<file path="src/rtl/eth_tx_arbiter_if.sv">
// Bundles the requester-side byte streams, the PHY TX byte stream and the status outputs of the TX arbiter.
// Latency: none, wiring only.
// Backpressure: slave view takes phy_tready_in in and returns s_tready_out to the requesters.
interface eth_tx_arbiter_if #(
  parameter int NUM_PORTS = 3
);
  logic [NUM_PORTS*8-1:0] s_txd_in;
  logic [NUM_PORTS-1:0]   s_tvalid_in;
  logic [NUM_PORTS-1:0]   s_tlast_in;
  logic [NUM_PORTS-1:0]   s_terr_in;
  logic [NUM_PORTS-1:0]   s_tready_out;
  logic [7:0]             phy_txd_out;
  logic                   phy_tvalid_out;
  logic                   phy_terr_out;
  logic                   phy_tready_in;
  logic [NUM_PORTS-1:0]   grant_out;
  logic [15:0]            frame_cnt_out;
  logic [15:0]            underrun_cnt_out;

  modport slave (
    input  s_txd_in, s_tvalid_in, s_tlast_in, s_terr_in, phy_tready_in,
    output s_tready_out, phy_txd_out, phy_tvalid_out, phy_terr_out,
    output grant_out, frame_cnt_out, underrun_cnt_out
  );

  modport master (
    output s_txd_in, s_tvalid_in, s_tlast_in, s_terr_in, phy_tready_in,
    input  s_tready_out, phy_txd_out, phy_tvalid_out, phy_terr_out,
    input  grant_out, frame_cnt_out, underrun_cnt_out
  );
endinterface

</file>
<file path="src/rtl/eth_tx_arbiter.sv">
// Round-robin arbiter that hands the PHY TX byte path to one requester per frame, with a forced inter-frame gap.
// Latency: one clock from request in IDLE to grant; bytes then pass combinationally from the owner to the PHY.
// Backpressure: phy_tready_in is routed to the owner's s_tready_out only; every other requester sees ready low.
module eth_tx_arbiter #(
  parameter int NUM_PORTS  = 3,
  parameter int IFG_CYCLES = 12
) (
  input  logic              sys_clk,
  input  logic              sys_rstn,
  eth_tx_arbiter_if.slave   bus
);

  localparam int PW = (NUM_PORTS > 1) ? $clog2(NUM_PORTS) : 1;

  typedef enum logic [1:0] {IDLE, XFER, IFG} state_t;

  state_t               state_q, state_d;
  logic                 rst_s1, rst_s2, rst_n;
  logic [PW-1:0]        last_grant_q, gnt_idx_q, pick_idx;
  logic                 pick_vld;
  int                   cand;
  logic [NUM_PORTS-1:0] grant_q;
  logic [7:0]           ifg_cnt_q;
  logic [15:0]          frame_cnt_q, underrun_cnt_q;
  logic                 started_q, underrun_flag_q;
  logic                 sel_vld, sel_last, sel_err, beat_hs, last_hs;
  logic [7:0]           sel_dat;

  // Reset asserts immediately but releases only after two clean clock edges.
  always_ff @(posedge sys_clk or negedge sys_rstn) begin
    if (!sys_rstn) begin
      rst_s1 <= 1'b0;
      rst_s2 <= 1'b0;
    end else begin
      rst_s1 <= 1'b1;
      rst_s2 <= rst_s1;
    end
  end

  assign rst_n = rst_s2;

  // Owner's stream, selected by the registered grant index.
  assign sel_vld  = bus.s_tvalid_in[gnt_idx_q];
  assign sel_last = bus.s_tlast_in[gnt_idx_q];
  assign sel_err  = bus.s_terr_in[gnt_idx_q];
  assign sel_dat  = bus.s_txd_in[{gnt_idx_q, 3'b000} +: 8];
  assign beat_hs  = (state_q == XFER) && sel_vld && bus.phy_tready_in;
  assign last_hs  = beat_hs && sel_last;

  // Round-robin search: first requester after the previous owner wins.
  always_comb begin
    pick_vld = 1'b0;
    pick_idx = '0;
    cand     = 0;
    for (int k = 1; k <= NUM_PORTS; k++) begin
      cand = (int'(last_grant_q) + k) % NUM_PORTS;
      if (!pick_vld && bus.s_tvalid_in[cand]) begin
        pick_vld = 1'b1;
        pick_idx = PW'(cand);
      end
    end
  end

  // FSM state register.
  always_ff @(posedge sys_clk or negedge rst_n) begin
    if (!rst_n) state_q <= IDLE;
    else        state_q <= state_d;
  end

  // FSM next state: grant, hold for the whole frame, then sit out the gap.
  always_comb begin
    state_d = state_q;
    case (state_q)
      IDLE:    if (pick_vld) state_d = XFER;
      XFER:    if (last_hs) state_d = IFG;
      IFG:     if (ifg_cnt_q == 8'd0) state_d = IDLE;
      default: state_d = IDLE;
    endcase
  end

  // FSM outputs: owner's stream passes through only while transferring.
  always_comb begin
    bus.phy_tvalid_out = 1'b0;
    bus.phy_txd_out    = 8'h00;
    bus.phy_terr_out   = 1'b0;
    bus.s_tready_out   = '0;
    if (state_q == XFER) begin
      bus.phy_tvalid_out = sel_vld;
      bus.phy_txd_out    = sel_dat;
      bus.phy_terr_out   = sel_err & sel_vld;
      bus.s_tready_out   = grant_q & {NUM_PORTS{bus.phy_tready_in}};
    end
  end

  // Grant, gap counter, and frame/underrun statistics.
  always_ff @(posedge sys_clk or negedge rst_n) begin
    if (!rst_n) begin
      grant_q         <= '0;
      gnt_idx_q       <= '0;
      last_grant_q    <= PW'(NUM_PORTS - 1);
      ifg_cnt_q       <= 8'd0;
      frame_cnt_q     <= 16'd0;
      underrun_cnt_q  <= 16'd0;
      started_q       <= 1'b0;
      underrun_flag_q <= 1'b0;
    end else begin
      case (state_q)
        IDLE: begin
          if (pick_vld) begin
            grant_q         <= {{(NUM_PORTS-1){1'b0}}, 1'b1} << pick_idx;
            gnt_idx_q       <= pick_idx;
            last_grant_q    <= pick_idx;
            started_q       <= 1'b0;
            underrun_flag_q <= 1'b0;
          end
        end
        XFER: begin
          if (beat_hs) started_q <= 1'b1;
          // A valid gap once the frame has started counts once per frame.
          if (started_q && !sel_vld && !underrun_flag_q) begin
            underrun_flag_q <= 1'b1;
            if (underrun_cnt_q != 16'hFFFF) underrun_cnt_q <= underrun_cnt_q + 16'd1;
          end
          if (last_hs) begin
            frame_cnt_q <= frame_cnt_q + 16'd1;
            grant_q     <= '0;
            ifg_cnt_q   <= 8'(IFG_CYCLES - 1);
          end
        end
        IFG: begin
          if (ifg_cnt_q != 8'd0) ifg_cnt_q <= ifg_cnt_q - 8'd1;
        end
        default: grant_q <= '0;
      endcase
    end
  end

  assign bus.grant_out        = grant_q;
  assign bus.frame_cnt_out    = frame_cnt_q;
  assign bus.underrun_cnt_out = underrun_cnt_q;

endmodule
</file>
<file path="src/flat_wrapper.sv">
// flat-port wrapper written by rule: the top's interface ports become plain ports
module eth_tx_arbiter_flat 
#(
  parameter int NUM_PORTS  = 3,
  parameter int IFG_CYCLES = 12
)
  (sys_clk, sys_rstn, bus_s_txd_in, bus_s_tvalid_in, bus_s_tlast_in, bus_s_terr_in, bus_phy_tready_in, bus_s_tready_out, bus_phy_txd_out, bus_phy_tvalid_out, bus_phy_terr_out, bus_grant_out, bus_frame_cnt_out, bus_underrun_cnt_out);
  eth_tx_arbiter_if #(.NUM_PORTS(NUM_PORTS)) bus_i ();
  input  logic sys_clk;
  input  logic sys_rstn;
  input wire logic [$bits(bus_i.s_txd_in)-1:0] bus_s_txd_in;
  input wire logic [$bits(bus_i.s_tvalid_in)-1:0] bus_s_tvalid_in;
  input wire logic [$bits(bus_i.s_tlast_in)-1:0] bus_s_tlast_in;
  input wire logic [$bits(bus_i.s_terr_in)-1:0] bus_s_terr_in;
  input wire logic [$bits(bus_i.phy_tready_in)-1:0] bus_phy_tready_in;
  output wire logic [$bits(bus_i.s_tready_out)-1:0] bus_s_tready_out;
  output wire logic [$bits(bus_i.phy_txd_out)-1:0] bus_phy_txd_out;
  output wire logic [$bits(bus_i.phy_tvalid_out)-1:0] bus_phy_tvalid_out;
  output wire logic [$bits(bus_i.phy_terr_out)-1:0] bus_phy_terr_out;
  output wire logic [$bits(bus_i.grant_out)-1:0] bus_grant_out;
  output wire logic [$bits(bus_i.frame_cnt_out)-1:0] bus_frame_cnt_out;
  output wire logic [$bits(bus_i.underrun_cnt_out)-1:0] bus_underrun_cnt_out;
  assign bus_i.s_txd_in = bus_s_txd_in;
  assign bus_i.s_tvalid_in = bus_s_tvalid_in;
  assign bus_i.s_tlast_in = bus_s_tlast_in;
  assign bus_i.s_terr_in = bus_s_terr_in;
  assign bus_i.phy_tready_in = bus_phy_tready_in;
  assign bus_s_tready_out = bus_i.s_tready_out;
  assign bus_phy_txd_out = bus_i.phy_txd_out;
  assign bus_phy_tvalid_out = bus_i.phy_tvalid_out;
  assign bus_phy_terr_out = bus_i.phy_terr_out;
  assign bus_grant_out = bus_i.grant_out;
  assign bus_frame_cnt_out = bus_i.frame_cnt_out;
  assign bus_underrun_cnt_out = bus_i.underrun_cnt_out;
  eth_tx_arbiter #(.NUM_PORTS(NUM_PORTS), .IFG_CYCLES(IFG_CYCLES)) u_core (.sys_clk(sys_clk), .sys_rstn(sys_rstn), .bus(bus_i));
endmodule
</file>
<file path="config.mk">
export PLATFORM = ihp-sg13g2
export DESIGN_NAME = eth_tx_arbiter_flat
export DESIGN_NICKNAME = d
export VERILOG_FILES = /design/src/rtl/eth_tx_arbiter_if.sv /design/src/rtl/eth_tx_arbiter.sv /design/src/flat_wrapper.sv
export SDC_FILE = /design/constraint.sdc
export NUM_CORES = 1
export LEC_CHECK = 0
export BUFFER_PORTS_ARGS = -buffer_cell sg13g2_buf_4
export CAP_MARGIN = 10
export CELL_PAD_IN_SITES_DETAIL_PLACEMENT = 1
export CELL_PAD_IN_SITES_GLOBAL_PLACEMENT = 2
export CORE_MARGIN = 25
export CORE_UTILIZATION = 35
export DETAILED_ROUTE_END_ITERATION = 12
export MAX_ROUTING_LAYER = Metal4
export PLACE_DENSITY = 0.86
export RECOVER_POWER = 50
export SYNTH_ARGS = -nofsm -noshare
export SYNTH_HDL_FRONTEND = slang
export SYNTH_SLANG_ARGS = --single-unit
export TNS_END_PERCENT = 1
</file>
<file path="constraint.sdc">
create_clock -name sys_clk -period 1.8 [get_ports sys_clk]
set_clock_uncertainty 0.05 [all_clocks]
set_input_delay 0.36 -clock sys_clk [delete_from_list [all_inputs] [get_ports sys_clk]]
set_output_delay 0.36 -clock sys_clk [all_outputs]
set_load 0.01 [all_outputs]
</file>
==> out/qor.yml, run 1 <==
outcome:
  status: "finished, final reports clean"
synth:
  netlist_area_pre_place_mm2: 0.00487
  yosys.cell_types.count: 30
  synth.avg_cell_area_um2: 18.0
  synth-seq-cells: 52
  post_synth_main_area_contributors: "dfrbpq_1 (52%), xnor2_1 (6.9%), mux2_1 (6.0%)"
  syn_nets: 306
  synth_warnings: 1
  yosysTopAreaCell: "dfrbpq_1"
  synth_top_cell_area_share: 0.523
  seq_area_frac_synth: 0.523
  syn_inst: 270
cts:
  cts_max_level: 3
  holdBufCountCts: 0
  post_cts.repair.setup_buffers: 0
  worstSkewPairLatency_ns: 0.23
  clock_tree_from_tritoncts: "done"
  cts.path.max_buffers: 2
  cts-buffers-inserted: 9
  clock-root-buffer: "buf_4"
  clock-sinks: 52
  clk_pin_slew_worst_paths_ns: 0.05
grt:
  busiest_layer: "Metal2"
  globalRoutemetal2Util: 0.140
  antenna_found_initial: 0
  grtUsagemetal4: 0
  first_global_vias: 2402
  grt_start_max_net_pins: 9
  groute.usage.overall: 0.0742
  grt_pass1_wl_um: 17000
  grt.metal3_usage: 0.0808
  global_route.overflow_total: 0
timing:
  maxSlewHeadroom: 0.878
  report.final.slew_viol_count: 0
  worst_slack_ns: 0.174
  number_of_max_fanout_violations_in_the_final_report: 0
  setup_viol_count_final: 0
  totalNegativeSetupSlack_ns: 0
  final-hold-violation-count: 0
  tightestPinTransition_ns: 0.307
  rsz_0062_raised_after_global_routing: "no"
  min_period_ns: 1.63
  final.period_utilization: 0.903
  max_clock_freq_ghz: 0.615
detailed_routing:
  number_of_remaining_drc_errors: 0
  antenna_violating_nets_post_route: 0
  num_vias: 2214
  wl_per_cell_um: 29.5
  dr.pass1.iters: 4
  routed_via_density: 5.95
  first_iter_violations: 75
  totalWireLength_um: 11000
worst_setup_path:
  worstRegToRegCells: 6
  startpoint: "u_core.gnt_idx_q[1]"
  worst-endpoint-required_ns: 1.39
  cp_num_buf_inv: 3
  critPathArrivalTime_ns: 1.22
  critical_path.max_fanout: 8
  path_cells: "buf_1 > buf_2 > mux2_1 > a22oi_1 > nor2_1 > buf_4"
  critical_path.startpoint_type: "flop"
  reg2reg_from: "u_core.gnt_idx_q[1]"
  timing.rr.end: "u_core.bus.underrun_cnt_out[7]"
  crit_path_end: "bus_phy_txd_out[1]"
  cp.depth: 6
  crit_type: "reg2out"
  critPathCaptureType: "output port"
  regToRegSetupSlack_ns: 0.31
  crit_slowest_cell: "dfrbpq_1"
  timing.critical_path.slowest_cell_delay_ns: 0.24
  cp_top_family: "buffers and inverters"
pwr:
  pwr_density_cell_mw_per_mm2: 591
  ir_drop_v: 0.00557
  p_leak_uw: 0.454
placed_design:
  dpl-instance-area_mm2: 0.00608
  port-buffer-count: 83
  place_ws_ns: 0.184
  place.detailed.hpwl_um: 9070
  routabilityCongestion: 0.635
final_layout:
  layout.filler_cells: 893
  layout_cell_share_with_drive_strength_beyond_1: 0.191
  final_design_area_excluding_fillers_mm2: 0.00609
  areaGrowthSynthToFinish_pct: 25.1
  antennaDiodeCount: 0
  design.final.nets: 406
die:
  coreArea_mm2: 0.0133
  starting_density_of_the_core: 0.367
  die_width_um: 168
  row_count: 30
  i_o_pin_total: 84
  nWellTaps: 0
  die_h_um: 168
  dieArea_mm2: 0.0282
flow_run:
  cap_violations: 0
hold_path:
  worstHoldPathType: "reg2reg"
[sequential cells by signal, summed over array words and instances, names as in the netlist]
register                     cells
u_core.last_grant_q              1
u_core.underrun_flag_q           1
u_core.bus.grant_out             3
u_core.rst_n                     1
u_core.gnt_idx_q                 2
u_core.state_q                   2
u_core.rst_s1                    1
u_core.bus.underrun_cnt_out     16
u_core.started_q                 1
u_core.bus.frame_cnt_out        16
u_core.ifg_cnt_q                 8
[layout make-up]
type / instances / area [um^2] / share of cell area
clock buffers: 9 / 131 / 0.0214
repair buffers: 101 / 1190 / 0.196
multi-input cells: 195 / 2140 / 0.351
clock inverters: 4 / 21.8 / 0.00357
inverters: 10 / 54.4 / 0.00893
flip-flops and latches: 52 / 2550 / 0.418
tie cells: 1 / 7.26 / 0.00119
[power by group]
| group | total (uW) | internal (uW) | switching [uW] |
|---|---|---|---|
| clock | 438 | 191 | 247 |
| combinational | 1090 | 538 | 548 |
| sequential | 2070 | 1910 | 160 |
[cell usage in the layout, fill, tap and decap left out, types with 3 or more instances in the layout]
cell type      count
xor2_1             3
nor2b_1            7
a21oi_1           10
nand3_1           18
xnor2_1           23
nor2_1            18
a21o_1             6
mux2_1            16
and4_1             4
buf_1             36
inv_1             14
and3_1             6
nand2_1           14
nand4_1            9
nor3_1             6
dfrbpq_1          52
and2_1             9
or2_1              3
buf_4             67
o21ai_1           17
nand2b_1           6
dlygate4sd2_1      5
a22oi_1           11
[layer usage]
metal	up-vias	wire length [um]
Metal1	1188	-
Metal4	0	26
Metal5	-	0
Metal2	1020	6450
Metal3	6	4490
[worst min-delay path by stage]
stage,to,slack [ns],from,depth (start not counted)
global placement,u_core.rst_n,0.14,u_core.rst_s1,0
floorplan,u_core.rst_n,0.13,u_core.rst_s1,0
detailed placement,u_core.rst_n,0.14,u_core.rst_s1,0
finish,u_core.rst_n,0.15,u_core.rst_s1,0
CTS,u_core.rst_n,0.16,u_core.rst_s1,0
global route,u_core.rst_n,0.16,u_core.rst_s1,0
[Yosys cell counts]
library cell / number
nor2b_1: 7
and3_1: 6
nand3b_1: 2
buf_1: 8
a221oi_1: 1
mux2_1: 16
nand2_1: 14
nand3_1: 18
nor3_1: 6
nor4_1: 2
and2_1: 9
or3_1: 2
inv_1: 10
buf_4: 1
dfrbpq_1: 52
nand2b_1: 6
xnor2_1: 23
buf_2: 1
tiehi: 1
nor4_2: 1
a21oi_1: 10
buf_8: 2
and4_1: 4
a22oi_1: 11
a21o_1: 6
nor2_1: 19
xor2_1: 3
or2_1: 3
nand4_1: 9
o21ai_1: 17
[through the flow]
step	hold WS [ns]	cells	utilization	power [uW]
final	0.154	372	0.459	3600
after global routing	0.163	372	0.459	3800
after CTS	0.156	372	0.469	3690
after detailed placement	0.142	359	0.458	3250
after global placement	0.137	359	0.458	3220
after floorplan	0.134	270	-	2730
[logic make-up (layout without fill, tap and decap cells)]
group	count (synthesis)	count (layout)	share of synthesized area
AO/OA/AOI/OAI	45	45	0.0934
XOR/XNOR	26	26	0.0775
buffers and inverters	22	124	0.0376
flip-flops	52	52	0.523
multiplexers	16	16	0.0596
other	1	1	0.00149
AND/OR/NAND/NOR	108	108	0.207
[repair_timing]
action,CTS,global route
hold endpoints to repair,0,0
resized for setup,0,2
setup endpoints to repair,0,8
Power figures use the tool's default switching activity.
==> run 2: changes to the inputs <==
Settings changed: PLACE_DENSITY 0.86 to unset, PLACE_DENSITY_LB_ADDON set to 0.1.
==> out/qor.yml, run 2 (synthesis results as in run 1) <==
pwr:
  total_internal_power_uw: 2660
  swShare: 0.262
  switchingPower_uw: 947
  p_leak_uw: 0.450
  design_power_total_uw: 3610
  pwr_density_cell_mw_per_mm2: 588
  ir_drop_v: 0.00375
  seq_power_share: 0.576
  p_clk_frac: 0.122
  combinationalPowerShare: 0.302
die:
  dieArea_mm2: 0.0282
  die_width_um: 168
  row_count: 30
  die_h_um: 168
  coreArea_mm2: 0.0133
  starting_density_of_the_core: 0.367
  i_o_pin_total: 84
  nWellTaps: 0
final_layout:
  final_design_area_excluding_fillers_mm2: 0.00615
  seqCellArea_mm2: 0.00255
  commonest_cells_after_routing_fill_and_taps_aside: "buf_4 (69), dfrbpq_1 (52), buf_1 (31)"
  areaGrowthSynthToFinish_pct: 26.1
  layout_cell_share_with_drive_strength_beyond_1: 0.198
  multi_input_comb_area_mm2: 0.00214
  post-route-util: 0.463
  post_layout_nonfiller_instances: 373
  design.final.nets: 407
  antennaDiodeCount: 0
  layout.filler_cells: 906
  layout.cells.most_common: "buf_4"
timing:
  maxSlewHeadroom: 0.870
  final.period_utilization: 0.920
  tightestPinTransition_ns: 0.326
  rsz_0062_raised_after_global_routing: "yes"
  number_of_max_fanout_violations_in_the_final_report: 0
  final-hold-violation-count: 0
  worst_slack_ns: 0.144
  report.final.slew_viol_count: 0
  min_period_ns: 1.66
  max_clock_freq_ghz: 0.604
  setup_viol_count_final: 0
detailed_routing:
  first_iter_violations: 79
  totalWireLength_um: 10900
  antenna_violating_nets_post_route: 0
  wl_per_cell_um: 29.2
  dr.pass1.iters: 4
  num_vias: 2202
  number_of_remaining_drc_errors: 0
  routed_via_density: 5.90
grt:
  grt_pass1_wl_um: 17200
  global_route.overflow_total: 0
  groute.usage.overall: 0.0749
  first_global_vias: 2495
  antenna_found_initial: 0
  grt_start_max_net_pins: 9
worst_setup_path:
  worst-endpoint-required_ns: 1.39
  crit_type: "reg2out"
  worstRegToRegCells: 7
  critPathCaptureType: "output port"
  timing.rr.end: "u_core.bus.frame_cnt_out[9]"
  regToRegSetupSlack_ns: 0.32
  reg2reg_from: "u_core.gnt_idx_q[1]"
  critical_path.max_fanout: 6
  critPathArrivalTime_ns: 1.25
  critical_path.startpoint_type: "flop"
hold_path:
  worstHoldPathType: "reg2reg"
  worstHoldStart: "u_core.rst_s1"
  worst_hold_path.endpoint: "u_core.rst_n"
  hold-path-cell-count: 0
cts:
  cts.path.max_buffers: 2
  clock-sinks: 52
  post_cts.repair.setup_buffers: 0
  cts-buffers-inserted: 9
  clk_pin_slew_worst_paths_ns: 0.05
  worstSkewPairLatency_ns: 0.24
  clock-root-buffer: "buf_4"
  cts_max_level: 3
  clock_tree_from_tritoncts: "done"
outcome:
  status: "finished, final reports clean"
placed_design:
  dpl-instance-area_mm2: 0.00609
  routabilityCongestion: 0.719
  place_ws_ns: 0.167
  place.detailed.hpwl_um: 8870
  port-buffer-count: 83
  dpl.cell_count: 360
flow_run:
  cap_violations: 0
## run 2: cell count changes in the layout (fill, tap and decap cells not counted), sizes merged
cell / previous run / this run
dlygate4sd2: 5 / 9
buf: 105 / 102
## run 2: worst max-delay path by stage
stage	cells after the start	startpoint	to	slack (ns)
floorplan	6	bus_s_tvalid_in[0]	u_core.bus.underrun_cnt_out[12]	0.38
global placement	7	bus_s_tvalid_in[2]	u_core.bus.underrun_cnt_out[7]	0.20
detailed placement	7	bus_s_tvalid_in[1]	bus_phy_terr_out	0.17
CTS	6	u_core.gnt_idx_q[1]	bus_phy_terr_out	0.06
global route	6	u_core.gnt_idx_q[1]	bus_phy_terr_out	-0.008
finish	6	u_core.gnt_idx_q[1]	bus_phy_terr_out	0.14
## run 2: area by class of cell
class,count,area share
Sequential cell,52,0.415
Multi-Input combinational cell,195,0.348
Timing Repair Buffer,102,0.203
Clock buffer,9,0.0213
Inverter,10,0.00886
Clock inverter,4,0.00354
Tie cell,1,0.00118
## run 2: power groups by stage
stage | clock network [uW] | registers (uW) | logic (uW)
floorplan | 0 | 2080 | 654
global placement | 0 | 2100 | 1120
detailed placement | 0 | 2110 | 1130
CTS | 460 | 2090 | 1140
global route | 502 | 2120 | 1220
finish | 440 | 2080 | 1090
## run 2: critical path, stage by stage, from the launching register on
cell and delay (ns):
dfrbpq_1 0.23, mux2_1 0.16, mux2_2 0.16, buf_1 0.12
and2_1 0.12, nor2b_1 0.11, buf_4 0.11
## run 2: through the flow
step	setup TNS, ns	hold slack, ns
2_1_floorplan	0	0.134
4_1_cts	0	0.153
5_1_grt	-0.00777	0.155
3_5_place_dp	0	0.137
3_3_place_gp	0	0.138
6_report	0	0.150
## run 2: timing repair
item | 4_1_cts | 5_1_grt
hold buffers | 0 | 0
setup endpoints to repair | 0 | 7
gates resized for setup | 0 | 3
## run 2: routing by layer
metal	track usage	part of all wire	routed length [um]
Metal4	0	0.0049	53
Metal2	0.131	0.51	5520
Metal5	-	0	0
Metal3	0.0898	0.49	5300
